`src/rtl/alu_pkg.sv`:
```
// Shared constants and op decode for the ALU result stage.
package alu_pkg;

    localparam int ALU_W = 16;

    localparam logic [3:0] OP_CLEAR = 4'b1000;
    localparam logic [3:0] OP_LOAD  = 4'b0100;
    localparam logic [3:0] OP_ACC   = 4'b0010;
    localparam logic [3:0] OP_READ  = 4'b0001;

    localparam int FLAG_Z = 0;
    localparam int FLAG_C = 1;
    localparam int FLAG_V = 2;

    typedef enum logic [2:0] {
        OPK_CLEAR,
        OPK_LOAD,
        OPK_ACC,
        OPK_READ,
        OPK_ILLEGAL
    } op_kind_e;

    // Anything other than exactly one recognised bit is illegal.
    function automatic op_kind_e decode_op(input logic [3:0] op);
        op_kind_e k;
        case (op)
            OP_CLEAR: k = OPK_CLEAR;
            OP_LOAD:  k = OPK_LOAD;
            OP_ACC:   k = OPK_ACC;
            OP_READ:  k = OPK_READ;
            default:  k = OPK_ILLEGAL;
        endcase
        return k;
    endfunction

endpackage

```
`src/rtl/result_fifo.sv`:
```
// Small power-of-two FIFO with asynchronously cleared storage; head is the read slot.
module result_fifo #(
    parameter int W     = 19,
    parameter int DEPTH = 2
) (
    input  logic                     clk,
    input  logic                     rst,
    input  logic                     push,
    input  logic [W-1:0]             push_data,
    input  logic                     pop,
    output logic [W-1:0]             head_data,
    output logic [$clog2(DEPTH):0]   count
);

    localparam int AW = $clog2(DEPTH);
    localparam int CW = AW + 1;
    localparam logic [CW-1:0] FULL = CW'(DEPTH);

    logic [W-1:0]  mem_q [DEPTH];
    logic [AW-1:0] wr_ptr_q, rd_ptr_q;
    logic [CW-1:0] count_q, count_d;
    logic          push_en, pop_en;

    assign push_en = push && (count_q != FULL);
    assign pop_en  = pop && (count_q != '0);

    always_comb begin
        count_d = count_q;
        case ({push_en, pop_en})
            2'b10:   count_d = count_q + CW'(1);
            2'b01:   count_d = count_q - CW'(1);
            default: count_d = count_q;
        endcase
    end

    always_ff @(posedge clk or posedge rst) begin
        if (rst) begin
            wr_ptr_q <= '0;
            rd_ptr_q <= '0;
            count_q  <= '0;
            for (int unsigned i = 0; i < DEPTH; i++) begin
                mem_q[i] <= '0;
            end
        end else begin
            if (push_en) begin
                mem_q[wr_ptr_q] <= push_data;
                wr_ptr_q        <= wr_ptr_q + AW'(1);
            end
            if (pop_en) begin
                rd_ptr_q <= rd_ptr_q + AW'(1);
            end
            count_q <= count_d;
        end
    end

    assign head_data = mem_q[rd_ptr_q];
    assign count     = count_q;

endmodule

```
`src/rtl/alu_result_stage.sv`:
```
// ALU output stage: applies a one-hot op to the accumulator and queues {acc, V, C, Z}.
module alu_result_stage
    import alu_pkg::*;
#(
    parameter int N     = ALU_W,
    parameter int DEPTH = 2
) (
    input  logic         clk,
    input  logic         rst,
    input  logic [N-1:0] res_in,
    input  logic [3:0]   op_s,
    input  logic         in_valid,
    output logic         in_ready,
    output logic [N-1:0] acc_val,
    output logic [N-1:0] out_data,
    output logic [2:0]   out_flags,
    output logic         out_valid,
    input  logic         out_ready,
    output logic         sel_err
);

    localparam int CW = $clog2(DEPTH) + 1;
    localparam logic [CW-1:0] FULL = CW'(DEPTH);

    logic [N-1:0]  acc_q, acc_d;
    logic          sel_err_q, sel_err_d;
    logic [CW-1:0] count;
    logic [N+2:0]  head;
    logic [N:0]    sum;
    logic [2:0]    flags;
    logic [N-1:0]  push_val;
    logic          push;
    logic          accept;
    op_kind_e      op_kind;

    assign in_ready = (count < FULL);
    assign accept   = in_valid && in_ready;
    assign op_kind  = decode_op(op_s);
    assign sum      = {1'b0, acc_q} + {1'b0, res_in};

    always_comb begin
        acc_d     = acc_q;
        push      = 1'b0;
        push_val  = acc_q;
        flags     = '0;
        sel_err_d = 1'b0;
        if (accept) begin
            case (op_kind)
                OPK_CLEAR: begin
                    acc_d         = '0;
                    push          = 1'b1;
                    push_val      = '0;
                    flags[FLAG_Z] = 1'b1;
                end
                OPK_LOAD: begin
                    acc_d         = res_in;
                    push          = 1'b1;
                    push_val      = res_in;
                    flags[FLAG_Z] = (res_in == '0);
                end
                OPK_ACC: begin
                    acc_d         = sum[N-1:0];
                    push          = 1'b1;
                    push_val      = sum[N-1:0];
                    flags[FLAG_Z] = (sum[N-1:0] == '0);
                    flags[FLAG_C] = sum[N];
                    // Signed overflow: like-signed operands produce an opposite-signed result.
                    flags[FLAG_V] = (acc_q[N-1] == res_in[N-1]) && (sum[N-1] != acc_q[N-1]);
                end
                OPK_READ: begin
                    push          = 1'b1;
                    push_val      = acc_q;
                    flags[FLAG_Z] = (acc_q == '0);
                end
                default: sel_err_d = 1'b1;
            endcase
        end
    end

    always_ff @(posedge clk or posedge rst) begin
        if (rst) begin
            acc_q     <= '0;
            sel_err_q <= 1'b0;
        end else begin
            acc_q     <= acc_d;
            sel_err_q <= sel_err_d;
        end
    end

    result_fifo #(
        .W     (N + 3),
        .DEPTH (DEPTH)
    ) u_fifo (
        .clk       (clk),
        .rst       (rst),
        .push      (push),
        .push_data ({push_val, flags}),
        .pop       (out_valid && out_ready),
        .head_data (head),
        .count     (count)
    );

    assign acc_val   = acc_q;
    assign sel_err   = sel_err_q;
    assign out_valid = (count != '0);
    assign out_data  = head[N+2:3];
    assign out_flags = head[2:0];

endmodule

```
`config.mk`:
```
export PLATFORM = asap7
export DESIGN_NAME = alu_result_stage
export DESIGN_NICKNAME = d
export VERILOG_FILES = /design/src/rtl/alu_pkg.sv /design/src/rtl/result_fifo.sv /design/src/rtl/alu_result_stage.sv
export SDC_FILE = /design/constraint.sdc
export NUM_CORES = 1
export LEC_CHECK = 0
export BUFFER_PORTS_ARGS = -buffer_cell BUFx2_ASAP7_75t_R
export CAP_MARGIN = 5
export CORE_UTILIZATION = 35
export CORNER = WC
export CTS_CLUSTER_SIZE = 20
export DETAILED_ROUTE_END_ITERATION = 8
export HOLD_SLACK_MARGIN = 3.0
export SYNTH_ARGS = -nofsm -noshare
export SYNTH_HDL_FRONTEND = slang
export SYNTH_SLANG_ARGS = --single-unit
```
`constraint.sdc`:
```
# times in ps, capacitances in fF
create_clock -name clk -period 1080 [get_ports clk]
set_clock_uncertainty 5 [all_clocks]
set_input_delay 216 -clock clk [delete_from_list [all_inputs] [get_ports clk]]
set_output_delay 216 -clock clk [all_outputs]
set_load 5 [all_outputs]
```
* Word-level counts from Yosys, hierarchy flattened
Index checks and enable logic that the tools add are counted.
** Cells by class
- $add $sub $neg :: 5
- $lt $le $gt $ge :: 4
- Equality and inequality tests :: 12
- Muxes and demuxes :: 17
- Bitwise operators :: 2
- Reduce and logical (&&, ||, !) cells :: 13
** Operators with widths (number)
- $mux W19 :: 4
- $logic_not A16 Y1 :: 3
- $pmux W16 S3 :: 1
- $bwmux W38 :: 1
- $demux W19 S1 :: 1
- $add A16 B16 Y17 :: 1
- $mux W16 :: 1
- $pmux W3 S4 :: 1
- $eq A3 B2 Y1 const B :: 2
- $logic_and A1 B1 Y1 :: 6
- $eq A4 B1 Y1 const B :: 1
- $eq A4 B2 Y1 const B :: 1
- $eq A4 B3 Y1 const B :: 1
- $eq A4 B4 Y1 const B :: 1
- $ge A2 B2 Y1 const B :: 2
- $mux W1 :: 4
- $not A1 Y2 :: 2
- $pmux W1 S4 :: 1
- $pmux W2 S2 :: 1
- $reduce_bool A2 Y1 :: 2
- $reduce_or A4 Y1 :: 1
- $eq A3 B1 Y1 const B :: 1
- $logic_not A3 Y1 :: 1
- $mux W3 :: 1
- other kinds (11) :: 12
** Storage, ports and cells
- Register bits after elaboration :: 59
- Bits of input ports :: 24
- Output and inout port bits :: 38
- Word-level logic and storage cells :: 60

* Depth between registers and ports, before layout
- Depth after elaboration :: 9
- Gate-level depth with buffers :: 12

* Hierarchy
Synthesis repeated with hierarchy kept, for this count alone.
** Unflattened totals
- Cells, all modules :: 502
- Area total of the unflattened synthesis :: 67.447 µm²
** Modules (own cells, without submodules)
- alu_result_stage :: instances 1, cells each 293, area an instance 36.363 µm²
- result_fifo :: instances 1, cells each 209, area an instance 31.085 µm²

* Least setup slack after synthesis
Ideal clock, no wire load.
- Path type :: input-to-reg
- Start point :: input res_in[0]
- End point :: register u_fifo.mem_q[0] (netlist bit)
- Setup time :: 34.2 ps
- Arrival time :: 662.8 ps
- Data required time :: 1040.8 ps
- Slack :: 378.0 ps
- Cell stages on the path :: 10
- Buffers on the path :: 0
- Path through :: AND2x2 -> FAx1 -> MAJx2 -> OA211x2 -> OR3x1 -> OA211x2 -> XOR2x2 -> AND5x1 -> AO31x2 -> OA21x2
** On the way
- Cells in the longest elaborated chain, start to end :: 5
- Elaborated cells on any way between the ends :: 6
** Ends and longest elaborated chain
- start, declared :: line alu_result_stage.sv:10 : input logic [N-1:0] res_in,
- $add A16 B16 Y17 :: line alu_result_stage.sv:39 : assign sum = {1'b0, acc_q} + {1'b0, res_in};
- $logic_not A16 Y1 :: line alu_result_stage.sv:65 : flags[FLAG_Z] = (sum[N-1:0] == '0);
- $pmux W1 S4 * :: line alu_result_stage.sv:48 : case (op_kind)
- $mux W3 * :: line alu_result_stage.sv:47 : if (accept) begin
- $bwmux W38 * :: line result_fifo.sv:46 : mem_q[wr_ptr_q] <= push_data;
- end signal, assigned by index :: line result_fifo.sv:46
- end, declared :: line result_fifo.sv:19 : logic [W-1:0] mem_q [DEPTH];
Every way passes the cells marked *; elsewhere a longest branch is shown, timed or not.
A chain may end at the register's enable or synchronous reset.

* Worst setup path after layout
- Start point :: input op_s[0]
- End point :: register u_fifo.mem_q[3] (netlist bit)
** On the way
- Cells in the longest elaborated chain, start to end :: 7
- Elaborated cells on any way between the ends :: 16
** Ends and longest elaborated chain
- start, declared :: line alu_result_stage.sv:11 : input logic [3:0] op_s,
- $eq A4 B1 Y1, or another cell as far along :: line alu_pkg.sv:26 : case (op)
- $pmux W3 S4 * :: line alu_pkg.sv:26
- $eq A3 B2 Y1, or another cell as far along :: line alu_result_stage.sv:48
- $reduce_or A4 Y1 (no source line)
- $mux W1 :: line alu_result_stage.sv:48
- $mux W1 :: line alu_result_stage.sv:47
- $logic_and A1 B1 Y1 :: line result_fifo.sv:24 : assign push_en = push && (count_q != FULL);
Marked as above.

==> flow_summary.toml <==
[drt]
drt-wirelength-per-cell_um = 2.06
vias_per_cell = 6.82
wl_m2_um = 582
dr.pass1.iters = 4
drc = 0
drtAntennaViolNets = 0
drt_wl_total_mm = 1.42
dr_total_vias = 4695
wl_m3_um = 664
drtIter0Drc = 183
routed-wl-m4_um = 124

[cts]
clock_path_buffers = 2
insertion_delay_ps = 88
postCtsHoldBufs = 0
clock_sinks = 59
root_buffer = "BUFx4"
cts.clk_slew.worst_paths_ps = 31
cts_tree = "done"
cts_max_level = 3
cts_buffers = 9
post-cts-setup-buffers = 0
post_cts_resized = 0

[timing]
min_period_ps = 670
slew_headroom = 0.142
setup_viol = 0
tightestPinTransition_ps = 275
slew_viol_final = 0
setup_slack_ps = 410
period_share = 0.621
fin_setup_tns_ps = 0
fmax_mhz = 1490
grt_setup_unrepaired = "no"
hold_viol_final = 0

[floorplan]
die_h_um = 15.5
initial_core_util = 0.359
dieWidth_um = 15.5
std_cell_rows = 49
dieArea_um2 = 241
core-area_um2 = 178
io-pin-count = 62

[synthesis]
avgSynthCellArea_um2 = 0.133
ys.flop_type = "DFFASRHQNx1"
synth_warnings = 1
synthesis.area_um2 = 63.9
synth_comb_area_leader = "compound AO/OA/AOI/OAI gates"
synthTopCellsByCount = "DFFASRHQNx1, NAND2x1, INVx1"
yosys_register_bits = 59
ys_seq_area_frac = 0.350
synth_cell_types = 42
synthXorXnorAreaFrac = 0.0812
synthArstFlopShare = 1.00
synth_compound_area_frac = 0.251
syn_inst = 481
synth_largest_area_cell = "DFFASRHQNx1"
synth_top_area_frac = 0.350
synth-simple-area-share = 0.223
synth.most_common_cell = "DFFASRHQNx1"
synth-adder-area-share = 0.0135
synth_area_leaders = "DFFASRHQNx1, OA21x2, NAND2x1, XNOR2x2, AND2x2"

[job]
drv_cap = 0

[final_layout]
final_net_count = 610
layoutNonFillerInstCount = 688
layout-drive-gt1-share = 0.417
syn_to_final_growth_pct = 14.7
antenna_cells = 0
final_core_util = 0.412

[placement]
dp_slack_ps = 322
port-buffer-count = 61
dp.cells = 672
hpwl_mm = 1.09
gp_congestion = 0.577

[global_routing]
grt_pass1_wl_mm = 2.22
grt_pass1_vias = 4188
overflow = 0
grt_max_degree = 40
grt_use_total = 0.0719

[power_and_ir_drop]
peakVddDrop_mv = 0.970
p_per_area_mw_per_mm2 = 4740
p_leak_uw = 0.675

[setup_path]
crit_path_end_kind = "register"
r2r_slack_ps = 412
path_class = "input pin to register"
startpoint_type = "input pin"
crit_arrival_ps = 723
crit_required_ps = 1133
cp_max_fo = 18

[hold_path]
min_path_type = "register to register"

[run_status]
status = "completed"
## cells by family (layout without fill, tap and decap cells)
| kind of cell | Yosys count | in the layout |
|---|---|---|
| DFF | 59 | 59 |
| buffers and inverters | 85 | 136 |
| adders and majority gates | 6 | 6 |
| xor gates and xnor gates | 32 | 32 |
| other | 1 | 59 |
| and+or+nand+nor | 156 | 156 |
| AOI/OAI and AO/OA | 142 | 142 |
## metal layers
metal,share of wire,vias up,track usage
M6,0,0,0
M4,0.088,41,0.0218
M7,0,-,0
M3,0.47,261,0.136
M5,0.031,0,0.0202
M1,-,1774,-
M2,0.41,2619,0.173
## final cells by class
class | instances | area (um^2)
fillers | 936 | 105
multi-input cells | 336 | 36.3
flip-flops and latches | 59 | 22.4
repair buffers | 64 | 4.67
well taps | 98 | 2.86
inverters | 56 | 2.61
tie cells | 59 | 2.58
clock buffers | 16 | 1.90
## power by group
part / internal (uW) / leakage [uW] / switching, uW
clock: 24.6 / 0.0328 / 17.0
combinational: 97.4 / 0.500 / 107
sequential: 80.0 / 0.143 / 20.2
total: 202 / 0.675 / 144
## critical path: stages
cell and delay (ps):
BUFx2 32, NOR2x1 29, AND3x1 30, BUFx2 63, OR3x1 64, NAND2x1 105
AO21x1 54, AO32x1 55, OR2x2 39, OA21x2 31
## through the flow
step                      area (um^2)  hold slack (ps)  total power, uW
final                            73.3             97.2              347
after global routing             73.3              102              361
after CTS                        73.3             97.7              349
after detailed placement         71.4             97.2              307
after global placement           71.4             97.6              306
after floorplan                  66.4             94.8              274
## placed cells by master, fill, tap and decap left out, types with 4 or more instances in the layout
cell and instances:
BUFx2 67, OR3x1 6, OA21x2 48, BUFx4 9, AO22x1 7, AND5x1 7
OR2x2 13, NAND2x1 52, AND3x1 12, XOR2x2 5, AND4x1 4, AOI21x1 10
NOR2x1 17, TIEHIx1 59, INVx1 48, AO21x1 29, AO221x1 6, XNOR2x2 23
DFFASRHQNx1 59, MAJx2 5, OAI21x1 5, AND2x2 36, AO32x1 4, INVx2 5
OA211x2 18, XNOR2x1 4
## registers in the layout (all words and copies together) (netlist names)
| signal | cells |
|---|---|
| acc_val | 16 |
| sel_err | 1 |
| u_fifo.count | 2 |
| u_fifo.mem_q | 38 |
| u_fifo.wr_ptr_q | 1 |
| u_fifo.rd_ptr_q | 1 |
## final timing paths
kind | start | cells past startpoint | to
setup / recovery | op_s[0] | 10 | u_fifo.mem_q[3]
hold / removal | u_fifo.mem_q[4] | 2 | u_fifo.mem_q[4]
setup reg to reg | acc_val[0] | 11 | u_fifo.mem_q[19]
hold reg to reg | u_fifo.mem_q[4] | 2 | u_fifo.mem_q[4]
max in group asynchronous | rst | 3 | u_fifo.mem_q[13]
min in group asynchronous | rst | 2 | u_fifo.mem_q[33]
Power figures use the tool's default switching activity.
